===== src/rtl/grey_pkg.sv =====
// rtl/grey_pkg.sv - shared types and constants for the Johnson-coded digit scanner
package grey_pkg;

    localparam int NUM_DIGITS = 12;
    localparam int DIGIT_W    = 5;
    localparam int IDX_W      = 4;
    localparam int SNAP_W     = NUM_DIGITS * DIGIT_W;

    typedef enum logic [2:0] {
        ST_IDLE  = 3'd0,
        ST_LOAD  = 3'd1,
        ST_SHOW  = 3'd2,
        ST_GAP   = 3'd3,
        ST_FRAME = 3'd4
    } state_e;

    localparam logic [DIGIT_W-1:0] JC_0 = 5'b00000;
    localparam logic [DIGIT_W-1:0] JC_1 = 5'b00001;
    localparam logic [DIGIT_W-1:0] JC_2 = 5'b00011;
    localparam logic [DIGIT_W-1:0] JC_3 = 5'b00111;
    localparam logic [DIGIT_W-1:0] JC_4 = 5'b01111;
    localparam logic [DIGIT_W-1:0] JC_5 = 5'b11111;
    localparam logic [DIGIT_W-1:0] JC_6 = 5'b11110;
    localparam logic [DIGIT_W-1:0] JC_7 = 5'b11100;
    localparam logic [DIGIT_W-1:0] JC_8 = 5'b11000;
    localparam logic [DIGIT_W-1:0] JC_9 = 5'b10000;

    // Segment order {g,f,e,d,c,b,a}; the decimal point is added by the scanner.
    localparam logic [6:0] SEG_0    = 7'h3F;
    localparam logic [6:0] SEG_1    = 7'h06;
    localparam logic [6:0] SEG_2    = 7'h5B;
    localparam logic [6:0] SEG_3    = 7'h4F;
    localparam logic [6:0] SEG_4    = 7'h66;
    localparam logic [6:0] SEG_5    = 7'h6D;
    localparam logic [6:0] SEG_6    = 7'h7D;
    localparam logic [6:0] SEG_7    = 7'h07;
    localparam logic [6:0] SEG_8    = 7'h7F;
    localparam logic [6:0] SEG_9    = 7'h6F;
    localparam logic [6:0] SEG_DASH = 7'h40;

    // Highest digit position holding a non-zero code; 0 when every digit is zero.
    function automatic logic [IDX_W-1:0] lead_index(input logic [SNAP_W-1:0] snap);
        logic [IDX_W-1:0] idx;
        idx = '0;
        for (int k = 0; k < NUM_DIGITS; k++) begin
            if (snap[k*DIGIT_W +: DIGIT_W] != JC_0) begin
                idx = IDX_W'(k);
            end
        end
        return idx;
    endfunction

endpackage


===== src/rtl/grey_seg7.sv =====
// rtl/grey_seg7.sv - Johnson digit to seven-segment decoder with validity flag
module grey_seg7
    import grey_pkg::*;
(
    input  logic [DIGIT_W-1:0] i_code,
    output logic               o_valid,
    output logic [6:0]         o_seg
);

    always_comb begin
        o_valid = 1'b1;
        o_seg   = SEG_DASH;
        case (i_code)
            JC_0:    o_seg = SEG_0;
            JC_1:    o_seg = SEG_1;
            JC_2:    o_seg = SEG_2;
            JC_3:    o_seg = SEG_3;
            JC_4:    o_seg = SEG_4;
            JC_5:    o_seg = SEG_5;
            JC_6:    o_seg = SEG_6;
            JC_7:    o_seg = SEG_7;
            JC_8:    o_seg = SEG_8;
            JC_9:    o_seg = SEG_9;
            default: o_valid = 1'b0;
        endcase
    end

endmodule


===== src/rtl/grey_scan.sv =====
// rtl/grey_scan.sv - multiplexed 12-digit Johnson counter display scanner
module grey_scan
    import grey_pkg::*;
#(
    parameter int DWELL = 1024,
    parameter int GAP   = 128
) (
    input  logic              i_clk,
    input  logic              i_rst,
    input  logic              i_en,
    input  logic [SNAP_W-1:0] i_digits,
    output logic [7:0]        o_seg,
    output logic              o_frame,
    output logic              o_err
);

    localparam logic [15:0] DWELL_LAST = 16'(DWELL - 1);
    localparam logic [15:0] GAP_LAST   = 16'(GAP - 1);

    state_e              state_q, state_d;
    logic [SNAP_W-1:0]   snap_q, snap_d;
    logic [IDX_W-1:0]    idx_q, idx_d;
    logic [15:0]         cnt_q, cnt_d;
    logic [7:0]          seg_q, seg_d;
    logic                frame_q, frame_d;
    logic                err_q, err_d;

    logic [DIGIT_W-1:0]  snap_digit [NUM_DIGITS];
    logic                dig_valid;
    logic [6:0]          dig_seg;

    always_comb begin
        for (int k = 0; k < NUM_DIGITS; k++) begin
            snap_digit[k] = snap_q[k*DIGIT_W +: DIGIT_W];
        end
    end

    grey_seg7 u_seg7 (
        .i_code  (snap_digit[idx_q]),
        .o_valid (dig_valid),
        .o_seg   (dig_seg)
    );

    always_comb begin
        state_d = state_q;
        snap_d  = snap_q;
        idx_d   = idx_q;
        cnt_d   = cnt_q;
        seg_d   = 8'h00;
        err_d   = err_q;

        if (state_q == ST_SHOW) begin
            seg_d = {(idx_q == '0), dig_seg};
            if (!dig_valid) begin
                err_d = 1'b1;
            end
        end

        case (state_q)
            ST_IDLE: begin
                if (i_en) begin
                    state_d = ST_LOAD;
                    snap_d  = i_digits;
                end
            end
            ST_LOAD: begin
                if (!i_en) begin
                    state_d = ST_IDLE;
                end else begin
                    state_d = ST_SHOW;
                    idx_d   = lead_index(snap_q);
                    cnt_d   = DWELL_LAST;
                end
            end
            ST_SHOW: begin
                if (!i_en) begin
                    state_d = ST_IDLE;
                end else if (cnt_q == '0) begin
                    state_d = ST_GAP;
                    cnt_d   = GAP_LAST;
                end else begin
                    cnt_d = cnt_q - 16'd1;
                end
            end
            ST_GAP: begin
                if (!i_en) begin
                    state_d = ST_IDLE;
                end else if (cnt_q != '0) begin
                    cnt_d = cnt_q - 16'd1;
                end else if (idx_q != '0) begin
                    state_d = ST_SHOW;
                    idx_d   = idx_q - IDX_W'(1);
                    cnt_d   = DWELL_LAST;
                end else begin
                    state_d = ST_FRAME;
                end
            end
            ST_FRAME: begin
                if (i_en) begin
                    state_d = ST_LOAD;
                    snap_d  = i_digits;
                end else begin
                    state_d = ST_IDLE;
                end
            end
            default: begin
                state_d = ST_IDLE;
            end
        endcase

        // Registered so the pulse coincides exactly with the FRAME state cycle.
        frame_d = (state_d == ST_FRAME);
    end

    always_ff @(posedge i_clk) begin
        if (i_rst) begin
            state_q <= ST_IDLE;
            snap_q  <= '0;
            idx_q   <= '0;
            cnt_q   <= '0;
            seg_q   <= 8'h00;
            frame_q <= 1'b0;
            err_q   <= 1'b0;
        end else begin
            state_q <= state_d;
            snap_q  <= snap_d;
            idx_q   <= idx_d;
            cnt_q   <= cnt_d;
            seg_q   <= seg_d;
            frame_q <= frame_d;
            err_q   <= err_d;
        end
    end

    assign o_seg   = seg_q;
    assign o_frame = frame_q;
    assign o_err   = err_q;

endmodule


===== config.mk =====
export PLATFORM = ihp-sg13g2
export DESIGN_NAME = grey_scan
export DESIGN_NICKNAME = d
export VERILOG_FILES = /design/src/rtl/grey_pkg.sv /design/src/rtl/grey_seg7.sv /design/src/rtl/grey_scan.sv
export SDC_FILE = /design/constraint.sdc
export NUM_CORES = 1
export LEC_CHECK = 0
export BUFFER_PORTS_ARGS = -buffer_cell sg13g2_buf_2
export CORE_UTILIZATION = 50
export DETAILED_ROUTE_END_ITERATION = 8
export PLACE_DENSITY = 0.75
export REMOVE_ABC_BUFFERS = 1
export SYNTH_ARGS = -nofsm -noshare
export SYNTH_HDL_FRONTEND = slang
export SYNTH_SLANG_ARGS = --single-unit

===== constraint.sdc =====
create_clock -name i_clk -period 1.4 [get_ports i_clk]
set_input_delay 0.07 -clock i_clk [delete_from_list [all_inputs] [get_ports i_clk]]
set_output_delay 0.07 -clock i_clk [all_outputs]
set_load 0.01 [all_outputs]

* Word level (Yosys, flattened, before mapping)
Index checks and enable logic that the tools add are counted.
** Cells by class
- Bitwise operators :: 3
- Mux-type cells :: 37
- Equal/unequal tests :: 20
- Order comparisons :: 1
- Add/subtract/negate cells :: 2
- Reductions and logical operators :: 26
** Operator list (number)
- $mux W16 :: 6
- $pmux W7 S10 :: 1
- $mux W4 :: 14
- $reduce_bool A5 Y1 :: 11
- $pmux W16 S3 :: 1
- $eq A5 B5 Y1 const B :: 5
- $bmux W5 S4 :: 1
- $mux W3 :: 6
- $logic_not A16 Y1 :: 1
- $reduce_bool A16 Y1 :: 1
- $sub A16 B1 Y16 const B :: 1
- $pmux W3 S5 :: 1
- $mux W5 :: 2
- $ne A2 B2 Y1 const B :: 5
- $reduce_and A5 Y1 :: 2
- $reduce_or A10 Y1 :: 1
- $pmux W4 S2 :: 1
- $eq A3 B2 Y1 const B :: 2
- $eq A3 B3 Y1 const B :: 2
- $eq A5 B1 Y1 const B :: 1
- $eq A5 B2 Y1 const B :: 1
- $eq A5 B3 Y1 const B :: 1
- $eq A5 B4 Y1 const B :: 1
- $ge A5 B5 Y1 const B :: 1
- other kinds (15) :: 20
** Storage, ports and cells
- Register bits :: 93
- Logic and storage cells :: 96
- Output and inout port bits :: 10
- Input port bits :: 63

* Depth between registers and ports, before layout
Gate-level depths: netlist of the first run.
- Word-level depth :: 14
- Mapped depth :: 10

* Modules after synthesis
Synthesis of the first run repeated with hierarchy kept, for this count alone.
** Unflattened totals
- Cells, all modules :: 613
- Area, all modules :: 9725.0 µm²
** Modules (own cells, without submodules)
- grey_scan :: cells each 570, times used 1, area an instance 9228.0 µm²
- grey_seg7 :: cells each 43, times used 1, area an instance 497.1 µm²

* Least setup slack after synthesis of the first run
Ideal clock, no wire load.
- Path kind :: register -> register
- Start point :: register cnt_q[0]
- End point :: register idx_q[0]
- Data required time :: 1275 ps
- Setup slack :: 43 ps
- Library setup time :: 125 ps
- Clock period less this slack :: 1357 ps
- Arrival :: 1232 ps
- Stages on the path, launching flop included :: 10
- Cell sequence :: dfrbpq_1 -> buf_8 -> or3_1 -> buf_4 -> nor4_2 -> nand3_1 -> a21oi_2 -> mux2_1 -> nand2_1 -> o21ai_1
** Between the ends
- Cells in the longest elaborated chain, start to end :: 3
** RTL lines
- start, declared :: line grey_scan.sv:23 : logic [15:0] cnt_q, cnt_d;
- start signal, assigned :: line grey_scan.sv:128 : cnt_q <= cnt_d;
- $reduce_bool A16 Y1 :: line grey_scan.sv:88 : end else if (cnt_q != '0) begin
- $ne A2 B2 Y1 (no line)
- $reduce_and A5 Y1 (no line)
- end signal, assigned :: line grey_scan.sv:127 : idx_q <= idx_d;
- end, declared :: line grey_scan.sv:22 : logic [IDX_W-1:0] idx_q, idx_d;
No other way between the ends.
A chain may end at the register's enable or synchronous reset.

* Worst setup path after layout of the first run
- Start point :: register idx_q[0]
- End point :: register err_q, in the netlist o_err
** Between the ends
- Cells in the longest elaborated chain, start to end :: 9
** RTL lines
- $not A4 Y5 (not written as such) * :: line grey_scan.sv:39 : .i_code (snap_digit[idx_q]),
- $bmux W5 S4 * :: line grey_scan.sv:39
- $mux W5 (not written as such) * (2 in series) :: line grey_scan.sv:39
- $eq A5 B1 Y1, or another cell as far along :: line grey_seg7.sv:13 : case (i_code)
- $reduce_or A10 Y1 (no line) *
- $mux W1 * :: line grey_seg7.sv:13
- $not A1 Y1 (no line) *
- $reduce_and A2 Y1 (no line) *
- end signal, assigned :: line grey_scan.sv:131 : err_q <= err_d;
- end, declared :: line grey_scan.sv:26 : logic err_q, err_d;
Mark *: on every way between the ends. The rest lies on a longest branch, timed or not. The select of a mux whose other input is x is not followed.

==> metrics, run 1 <==
status=finished, violations left; failing checks=fanout limit, setup timing; Post-Layout Cell Count=893; Rows=35; CP required=1.62 ns; worst-path fanout max=8; final core utilization=71.0%; via count=about 5,200; register bit count reported by yosys=92; drt initial violations=around 340; Hold Worst Slack=around 0.045 ns; drt drc=0; setup ws final=-0.0227 ns; DR pass1 iterations=5; Peak VDD IR=8480 uV; Clk Tree Root Cell=buf_4; final weighted congestion in routability-driven placement=0.509; Die H=171 um; placed cells=793; Layout area overhead=37.5%; CTS clk-pin slew, worst paths=~0.040 ns; time the worst path needs with I/O delays and setup=1.42 ns; DP HPWL=about 15,000 um; Setup crit end kind=flop; Mapped Cells=585; H-tree depth=4; max cap viols=0; PwrDens=501 mW/mm^2; total wire length=19,900 um; Clock Sink Count=92; Fin Setup TNS=-0.0524 ns; Switching Share=19.5%; Synth warnings=1; clock latency on the worst-skew pair=0.33 ns; Core Region=approximately 0.018 mm^2; HP Start=i_rst; # IOs=73; die extent in x=171 um; count leader, synth=nand2_1; GRT Total Usage=9.36%; pre-CTS setup slack=-0.0481 ns; actual slew at the worst max-slew pin=about 0.27 ns; top_reg_cell synth=dfrbpq_1; vias per cell=5.77; synth top area cells=dfrbpq_1 49%, nand2_1 12%, a21oi_1 7.9%; initial antenna violation count=0; Final Hold Viols=0; cell taking the most area after synthesis=dfrbpq_1; most frequent cells after synthesis=149 x nand2_1, 92 x dfrbpq_1, 81 x a21oi_1; WL per Instance=22.3 um; Slew Viols, Final=0; P_int=just over 5 mW; worst clock skew=0.00349 ns; final-stage net count=954; max-fanout violation count=1; pin count of the biggest net entering global routing=17; Post-Syn Area=0.00925 mm^2; Slew Limit Headroom=89.1%; final-layout fill cell count=811; vias in the first global route=roughly 5,100; Die ar.=0.0292 mm^2; top cell type's share of synthesized area=48.7%; Flop pwr share=59.7%; Initial Util=slightly above 50%; layout cell share with drive strength beyond 1=17.8%; CTS max path bufs=2; setup repair after global routing missed its margin=yes; # Taps=0; HP Class=in -> reg; CP Launch Type=flop; Yosys cell types=35; first-pass GRT wire length=31,600 um; combinational power share=16.6%; crit path launch=idx_q[0]$_SDFFE_PP0P_; average size of a mapped cell=between 15 and 20 um^2; Peak Freq=around 700 MHz; Net Sw Power=1.24 mW; CTS buffer count=17; Leak=419 nW; IO buf count=72; n_diodes=0; Critical Path AT=1.64 ns; Clock power frac=between 20% and 30%; register area share after synthesis=48.7%; Crit Path Category=reg -> reg; grt ovf=0; Detail Route Antenna Nets=0; Final period util=102%; FF-to-FF Start=idx_q[0]$_SDFFE_PP0P_; TritonCTS clock tree=done; setup violators final=4
-- final timing paths --
path | slack, ns | endpoint | cells past startpoint
hold / removal | 0.04 | cnt_q[15]$_SDFFE_PP0P_ | 4
hold reg to reg | 0.31 | cnt_q[15]$_SDFFE_PP0P_ | 2
setup reg to reg | -0.02 | o_err$_SDFFE_PP0P_ | 9
setup / recovery | -0.02 | o_err$_SDFFE_PP0P_ | 9
-- kinds of logic after synthesis --
family          synth area share (%)
compound gates                  14.0
buf+inv                         5.43
flops                           48.7
mux                             6.33
other cells                   0.0784
simple gates                    25.4
-- power groups by stage --
stage / logic, mW / clock network (mW) / registers [mW]
floorplan: 0.525 / 0 / 3.82
global placement: 0.818 / 0 / 3.83
detailed placement: 0.853 / 0 / 3.84
CTS: 0.972 / 1.55 / 3.80
global route: 1.16 / 1.64 / 3.81
finish: 1.06 / 1.51 / 3.81
-- placed cells by master (no fill, tap or decap), types with 8 or more instances in the layout --
cell type and n:
dlygate4sd3_1 61, nor2_1 21, mux4_1 13, nor4_1 15, buf_8 25, o21ai_1 33
inv_1 17, a22oi_1 10, buf_2 91, nand2b_1 8, nor3_1 12, nand2_1 146
dfrbpq_1 89, a21oi_1 79, tiehi 92, nor2b_1 13, buf_1 72
-- through the flow --
step	instance area [um^2]	total power, mW
after CTS	12400	6.33
after detailed placement	11000	4.69
final	12700	6.37
after floorplan	9490	4.35
after global routing	12700	6.61
after global placement	11000	4.65
-- worst max-delay path: stages (launching register included) --
cell and delay (ns):
dfrbpq_2 0.20, buf_8 0.10, buf_8 0.08, mux4_1 0.22
a22oi_1 0.11, nand2_2 0.10, buf_2 0.12, a22oi_1 0.11
nor3_1 0.06, or4_1 0.20
-- metal layers --
metal | global-route usage (%) | vias to the layer above | wire length [um]
Metal5 | 0 | - | 12
Metal4 | 0.623 | 2 | 1220
Metal2 | 24.6 | 2320 | 10800
Metal3 | 13.4 | 196 | 7930
Metal1 | - | 2635 | -
-- timing repair --
action / 4_1_cts / 5_1_grt
setup buffers: 3 / 15
gates resized for setup: 13 / 31
hold buffers: 61 / 0
hold endpoints to repair: 63 / 0
setup endpoints to repair: 10 / 27
cloned: 0 / 0
pin swaps: 3 / 27
-- registers in the layout (all words and copies together), names as in the netlist --
name / flops
cnt_q: 16
o_err: 1
state_q: 2
o_seg: 8
idx_q: 4
snap_q: 60
o_frame: 1
-- layout make-up --
class	count	area, um^2	area share (%)
Clock buffer	17	392	3.08
Inverter	15	88.9	0.699
Tie cell	92	668	5.25
Sequential cell	92	4510	35.5
Clock inverter	4	21.8	0.171
Multi-Input combinational cell	433	4350	34.2
Timing Repair Buffer	240	2690	21.1
(Power assumes the default switching activity.)
==> run 2: changes to the inputs <==
- PLACE_DENSITY: 0.75 -> 0.73
==> metrics, run 2 (same netlist as run 1, synthesis figures left out) <==
Die ar.=0.0292 mm^2 (unchanged); IO buf count=72 (unchanged); commonest cells after routing, fill and taps aside=147 x nand2_1, 92 x tiehi, 90 x dfrbpq_1; GRT Total Usage=9.05% (-0.30 points); worst clock skew=0.00991 ns (+0.00642 ns); max FFs per register=60 (unchanged); Slew Viols, Final=0 (unchanged); Layout area overhead=35.0%; layout cell share with drive strength beyond 1=16.5% (-1.3 points); status=finished, violations left; R2R Path End=o_err$_SDFFE_PP0P_; Critical path buffers and inverters=3 (unchanged); DR pass1 iterations=5 (unchanged); Post-Layout Cell Count=873 (-2.2%); Cell Chain, Critical Path=buf_16, mux4_1, a221oi_1, buf_2, buf_1, mux2_1, nor3_1, or4_1; Critical Path AT=1.64 ns (about the same); final-stage net count=934 (-2.1%); Initial Util=51.7% (unchanged); CP Depth=8 (-1); Final Hold Viols=0 (unchanged); Setup crit end=o_err$_SDFFE_PP0P_; Reg2Reg Depth=8 (-1); die extent in x=171 um (unchanged); failing checks=fanout limit, setup timing; via count=4,991 (-3.1%); # IOs=73 (unchanged); pin count of the biggest net entering global routing=17 (unchanged); Peak VDD IR=11,400 uV (+35%); Largest Register=snap_q; critical path's top delay family=buffers and inverters; Hold Worst Slack=0.0409 ns (-0.00385 ns); Final period util=102% (+0.45 points); CP required=1.62 ns (about the same); H-tree depth=4 (unchanged); HP Start=i_rst; CTS clk-pin slew, worst paths=0.04 ns (about the same); vias in the first global route=4,919 (-3.9%); crit path launch=idx_q[0]$_SDFFE_PP0P_; CP max stage cell=dfrbpq_2; final-layout fill cell count=841 (+3.7%); WL per Instance=22.3 um (-0.10%); Rows=35 (unchanged); setup ws final=-0.0290 ns (-0.00634 ns); setup repair after global routing missed its margin=yes; total wire length=19,500 um (-2.3%); first-pass GRT wire length=30,700 um (-3.0%); n_diodes=0 (unchanged); Detail Route Antenna Nets=0 (unchanged); Peak Freq=700 MHz (-0.44%); drt initial violations=252 (-25%); Leak=423 nW (+1.0%); DP HPWL=14,400 um (-1.3%); placed cells=783 (-1.3%); Core Region=0.0179 mm^2 (unchanged); drt drc=0 (unchanged); max cap viols=0 (unchanged); time the worst path needs with I/O delays and setup=1.43 ns (+0.00634 ns); setup violators final=3 (-1); FF-to-FF Start=idx_q[0]$_SDFFE_PP0P_; max-fanout violation count=1 (unchanged); Crit Path Category=reg -> reg; commonest non-fill, non-tap cell in the layout=nand2_1; Setup crit end kind=flop; Die H=171 um (unchanged); r2r setup slk=-0.03 ns (about the same); Clock Sink Count=92 (unchanged); PwrDens=508 mW/mm^2 (+1.4%); vias per cell=5.72 (-0.92%); actual slew at the worst max-slew pin=0.288 ns (+0.0150 ns); Clk Tree Root Cell=buf_4; clock latency on the worst-skew pair=0.33 ns (about the same); Slew Limit Headroom=88.5% (-0.60 points); Worst path max stage delay=0.22 ns (about the same); CTS max path bufs=2 (unchanged); # Taps=0 (unchanged); TritonCTS clock tree=done; worst-path fanout max=8 (unchanged); grt ovf=0 (unchanged); CP Launch Type=flop; HP Class=in -> reg; CTS buffer count=17 (unchanged); final weighted congestion in routability-driven placement=0.503 (-1.1%); initial antenna violation count=0 (unchanged)
[run 2: cell types whose count changed in the layout (fill, tap and decap cells not counted), moves of 2 or more]
cell     previous run  this run
nor2b_2             4         2
nor2b_1            13        15
buf_2              91        86
buf_8              25        22
buf_1              72        59
[run 2: tightest hold or removal path: stages]
cell     delay (ns)
buf_2          0.08
inv_1          0.10
o21ai_1        0.06
a21oi_1        0.03
[run 2: final cells by class]
cell class	count	area [um^2]	share of cell area, %
clock buffers	17	392	3.14
clock inverters	4	21.8	0.174
inverters	15	83.5	0.668
multi-input cells	433	4320	34.6
flip-flops and latches	92	4510	36.1
tie cells	92	668	5.34
repair buffers	220	2490	20.0
[run 2: stage by stage]
stage,power (mW),cell area (um^2),setup TNS (ns),utilization [%],worst slack [ns]
2_1_floorplan,4.35,9490,-10.45,-,-0.605
3_3_place_gp,4.65,10800,0,60.5,0.0166
3_5_place_dp,4.68,10800,-0.132,60.5,-0.0582
4_1_cts,6.32,12300,-0.0677,68.7,-0.0183
5_1_grt,6.58,12500,-1.36,69.8,-0.120
6_report,6.35,12500,-0.0487,69.8,-0.0290
[run 2: per-layer routing]
layer	GRT usage [%]	wire, um
Metal2	24.6	10800
Metal3	12.8	7690
Metal4	0.0623	975
Metal5	0	6
[run 2: how the worst min path moves through the flow]
stage                     slack, ns                       to  cells after the start
after floorplan                0.12   cnt_q[12]$_SDFFE_PP0P_                      1
after global placement         0.24  snap_q[58]$_SDFFE_PP0P_                      3
after detailed placement       0.24  snap_q[29]$_SDFFE_PP0P_                      3
after CTS                      0.06    cnt_q[2]$_SDFFE_PP0P_                      4
after global routing           0.05    cnt_q[8]$_SDFFE_PP0P_                      3
final                          0.04    cnt_q[2]$_SDFFE_PP0P_                      4
[run 2: report_power, final]
part           switching [mW]  internal (mW)
Clock                   0.659          0.870
Combinational           0.506          0.509
Sequential             0.0756           3.73
Total                    1.24           5.11
[run 2: timing repair]
item | in CTS | in global routing
hold endpoints to repair | 63 | 0
resized for setup | 5 | 29
endpoints found under the setup margin | 7 | 28
pin swaps | 3 | 24
setup buffers | 5 | 3
hold buffers | 61 | 0
==> run 3: changes to the inputs <==
- ABC_AREA: not set -> 1
==> metrics, run 3 <==
Clock Sink Count=92 (unchanged); Final Hold Viols=0 (unchanged); max cap viols=0 (unchanged); layout cell share with drive strength beyond 1=18.4% (+1.9 points); commonest cells after routing, fill and taps aside=119 x buf_1, 92 x inv_1, 92 x o21ai_1, 92 x a21oi_1, 92 x tiehi; Final period util=119% (+17 points); TritonCTS clock tree=done; max FFs per register=60 (unchanged); Synth warnings=1 (unchanged); CTS max path bufs=2 (unchanged); XOR/XNOR Fraction of Synth Area=0.790% (+0.79 points); count leader, synth=a21oi_1; CP required=1.62 ns (about the same); vias per cell=5.32 (-7.0%); drt initial violations=404 (+60%); post-synthesis compound-gate area fraction=19.8% (+5.8 points); PwrDens=494 mW/mm^2 (-2.8%); Metal2 wire length=11,800 um (+9.1%); commonest non-fill, non-tap cell in the layout=buf_1; CTS clk-pin slew, worst paths=0.04 ns (about the same); synth top area cells=dfrbpq_1 49%, a21oi_1 10%, o21ai_1 9.1%; # Taps=0 (unchanged); footprint of the multi-input gates=0.00411 mm^2 (-5.0%); max-fanout violation count=1 (unchanged); n_diodes=0 (unchanged); register area share after synthesis=49.1% (+0.36 points); Sequential Area=0.00451 mm^2 (about the same); H-tree depth=4 (unchanged); Clk Tree Root Cell=buf_4; Post-Layout Cell Count=1,027 (+18%); time the worst path needs with I/O delays and setup=1.67 ns (+0.243 ns); finished layout cell area=0.0133 mm^2 (+6.2%); failing checks=fanout limit, setup timing; worst clock skew=0.0137 ns (+0.00383 ns); Post-Syn Area=0.00918 mm^2 (-0.73%); actual slew at the worst max-slew pin=0.261 ns (-0.0276 ns); die extent in x=171 um (-0.29%); pre-CTS setup slack=-0.301 ns (-0.242 ns); mux contribution to synthesized area=0% (-6.3 points); vias in the first global route=5,446 (+11%); final-layout fill cell count=789 (-6.2%); Mapped Cells=668 (+14%); drt drc=0 (unchanged); via count=5,462 (+9.4%); Slew Limit Headroom=89.6% (+1.1 points); Cell Area, Placed=0.0113 mm^2 (+4.1%); final-stage net count=1,088 (+16%); Largest Register=snap_q; register bit count reported by yosys=92 (unchanged); r2r setup slk=-0.27 ns (-0.24 ns); setup repair after global routing missed its margin=yes; Setup crit end kind=flop; setup ws final=-0.272 ns (-0.243 ns); Fin Setup TNS=-6.73 ns (-6.68 ns); WL per Instance=20.2 um (-9.4%); HP Class=in -> reg; Layout area overhead=44.5%; grt ovf=0 (unchanged); GRT Total Usage=9.81% (+0.76 points); post-route total power=6.56 mW (+3.2%); first-pass GRT wire length=33,100 um (+7.7%); Slew Viols, Final=0 (unchanged); Rows=35 (unchanged); top_reg_cell synth=dfrbpq_1; # IOs=73 (unchanged); average size of a mapped cell=13.7 um^2 (-13%); Metal4 WL=1060 um (+9.0%); top cell type's share of synthesized area=49.1% (+0.36 points); Metal3 wire len=7900 um (+2.8%); CTS buffer count=17 (unchanged); Core Region=0.0178 mm^2 (-0.35%); main combinational cell family by area after synthesis=simple AND/OR/NAND/NOR gates; cell taking the most area after synthesis=dfrbpq_1; DP HPWL=15,100 um (+5.1%); crit-path most repeated cell=nand3_1; CP max stage cell=dfrbpq_2; clock latency on the worst-skew pair=0.34 ns (about the same); Peak Freq=598 MHz (-15%); worst-path fanout max=6 (-2); Detail Route Antenna Nets=0 (unchanged); status=finished, violations left; CP Launch Type=flop; total wire length=20,800 um (+6.6%); initial antenna violation count=0 (unchanged); Critical Path AT=1.89 ns (+0.25 ns); Crit Path Category=reg -> reg; DR pass1 iterations=5 (unchanged); Die ar.=0.0291 mm^2 (-0.58%); Initial Util=51.5% (-0.19 points); pin count of the biggest net entering global routing=17 (unchanged); Peak VDD IR=6050 uV (-47%); Die H=171 um (-0.29%); most frequent cells after synthesis=101 x a21oi_1, 93 x inv_1, 93 x nand2_1; Worst path max stage delay=0.19 ns (-0.03 ns); simple-gate share of the synthesized area=21.7% (-3.7 points); Leak=389 nW (-8.2%); Yosys cell types=24 (-31%); final weighted congestion in routability-driven placement=0.494 (-1.8%); IO buf count=72 (unchanged); Cell Chain, Critical Path=nor2_2, nand3_1, nor3_2, nand3_1, nor3_2, nand3_1, nor3_2, nand3_1, nand2_2, nand2_2, buf_8, buf_1, nand2_2, nor2b_1; setup violators final=31 (+28); placed cells=920 (+17%)
run 3: changes by cell type after synthesis, sizes merged, moves of 5 or more:
| cell | previous run | this run |
|---|---|---|
| inv | 15 | 93 |
| o21ai | 33 | 92 |
| nand2 | 152 | 95 |
| nand3 | 7 | 45 |
| a21oi | 82 | 101 |
| nor4 | 18 | 2 |
| mux4 | 13 | 0 |
| nor2 | 26 | 37 |
| a221oi | 7 | 0 |
| buf | 44 | 37 |
| and2 | 9 | 4 |
| mux2 | 5 | 0 |
| xnor2 | 0 | 5 |
run 3: routing by layer:
layer / share of wire, % / GRT usage [%]
Metal5: 0.048 / 0
Metal4: 5.1 / 0.407
Metal3: 38 / 13.8
Metal2: 57 / 26.5
run 3: power by group:
part / switching (mW) / internal, mW
registers: 0.0680 / 3.78
logic: 0.637 / 0.543
clock network: 0.657 / 0.871
run 3: path summary, 6_finish.rpt:
kind	end	start	cells after the start
worst min register to register	o_err$_SDFFE_PP0P_	o_err$_SDFFE_PP0P_	2
worst max-delay path	cnt_q[6]$_SDFFE_PP0P_	cnt_q[0]$_SDFFE_PP0P_	14
worst min-delay path	state_q[0]$_SDFF_PP0_	i_rst	3
worst max register to register	cnt_q[6]$_SDFFE_PP0P_	cnt_q[0]$_SDFFE_PP0P_	14
run 3: critical path, delay by kind of cell, from the launching register on:
family | cells | cell delay [ns]
buf+inv | 2 | 0.18
flops | 1 | 0.19
simple gates | 12 | 1.20
run 3: cells by family (layout without fill, tap and decap cells):
group | after synthesis | count (layout)
AOI/OAI and AO/OA | 199 | 199
xor gates and xnor gates | 5 | 5
buffers and inverters | 130 | 398
DFF | 92 | 92
other | 1 | 92
and+or+nand+nor | 241 | 241
run 3: timing repair:
action | 4_1_cts | 5_1_grt
endpoints found under the setup margin | 31 | 31
pin swaps | 14 | 18
gates resized for setup | 59 | 28
gates cloned | 0 | 0
endpoints found under the hold margin | 63 | 0
setup buffers | 21 | 10
hold buffers | 62 | 0
run 3: through the flow:
stage | hold WS [ns] | utilization [%]
after global routing | 0.244 | 74.4
after CTS | 0.240 | 73.3
after detailed placement | 0.239 | 63.1
after global placement | 0.237 | 63.1
final | 0.260 | 74.4
after floorplan | 0.123 | -
run 3: final cells by class:
type / instances / area share, %
Inverter: 93 / 3.91
Sequential cell: 92 / 34.0
Tie cell: 92 / 5.03
Multi-Input combinational cell: 445 / 31.0
Timing Repair Buffer: 284 / 23.0
Clock buffer: 17 / 2.95
Clock inverter: 4 / 0.164
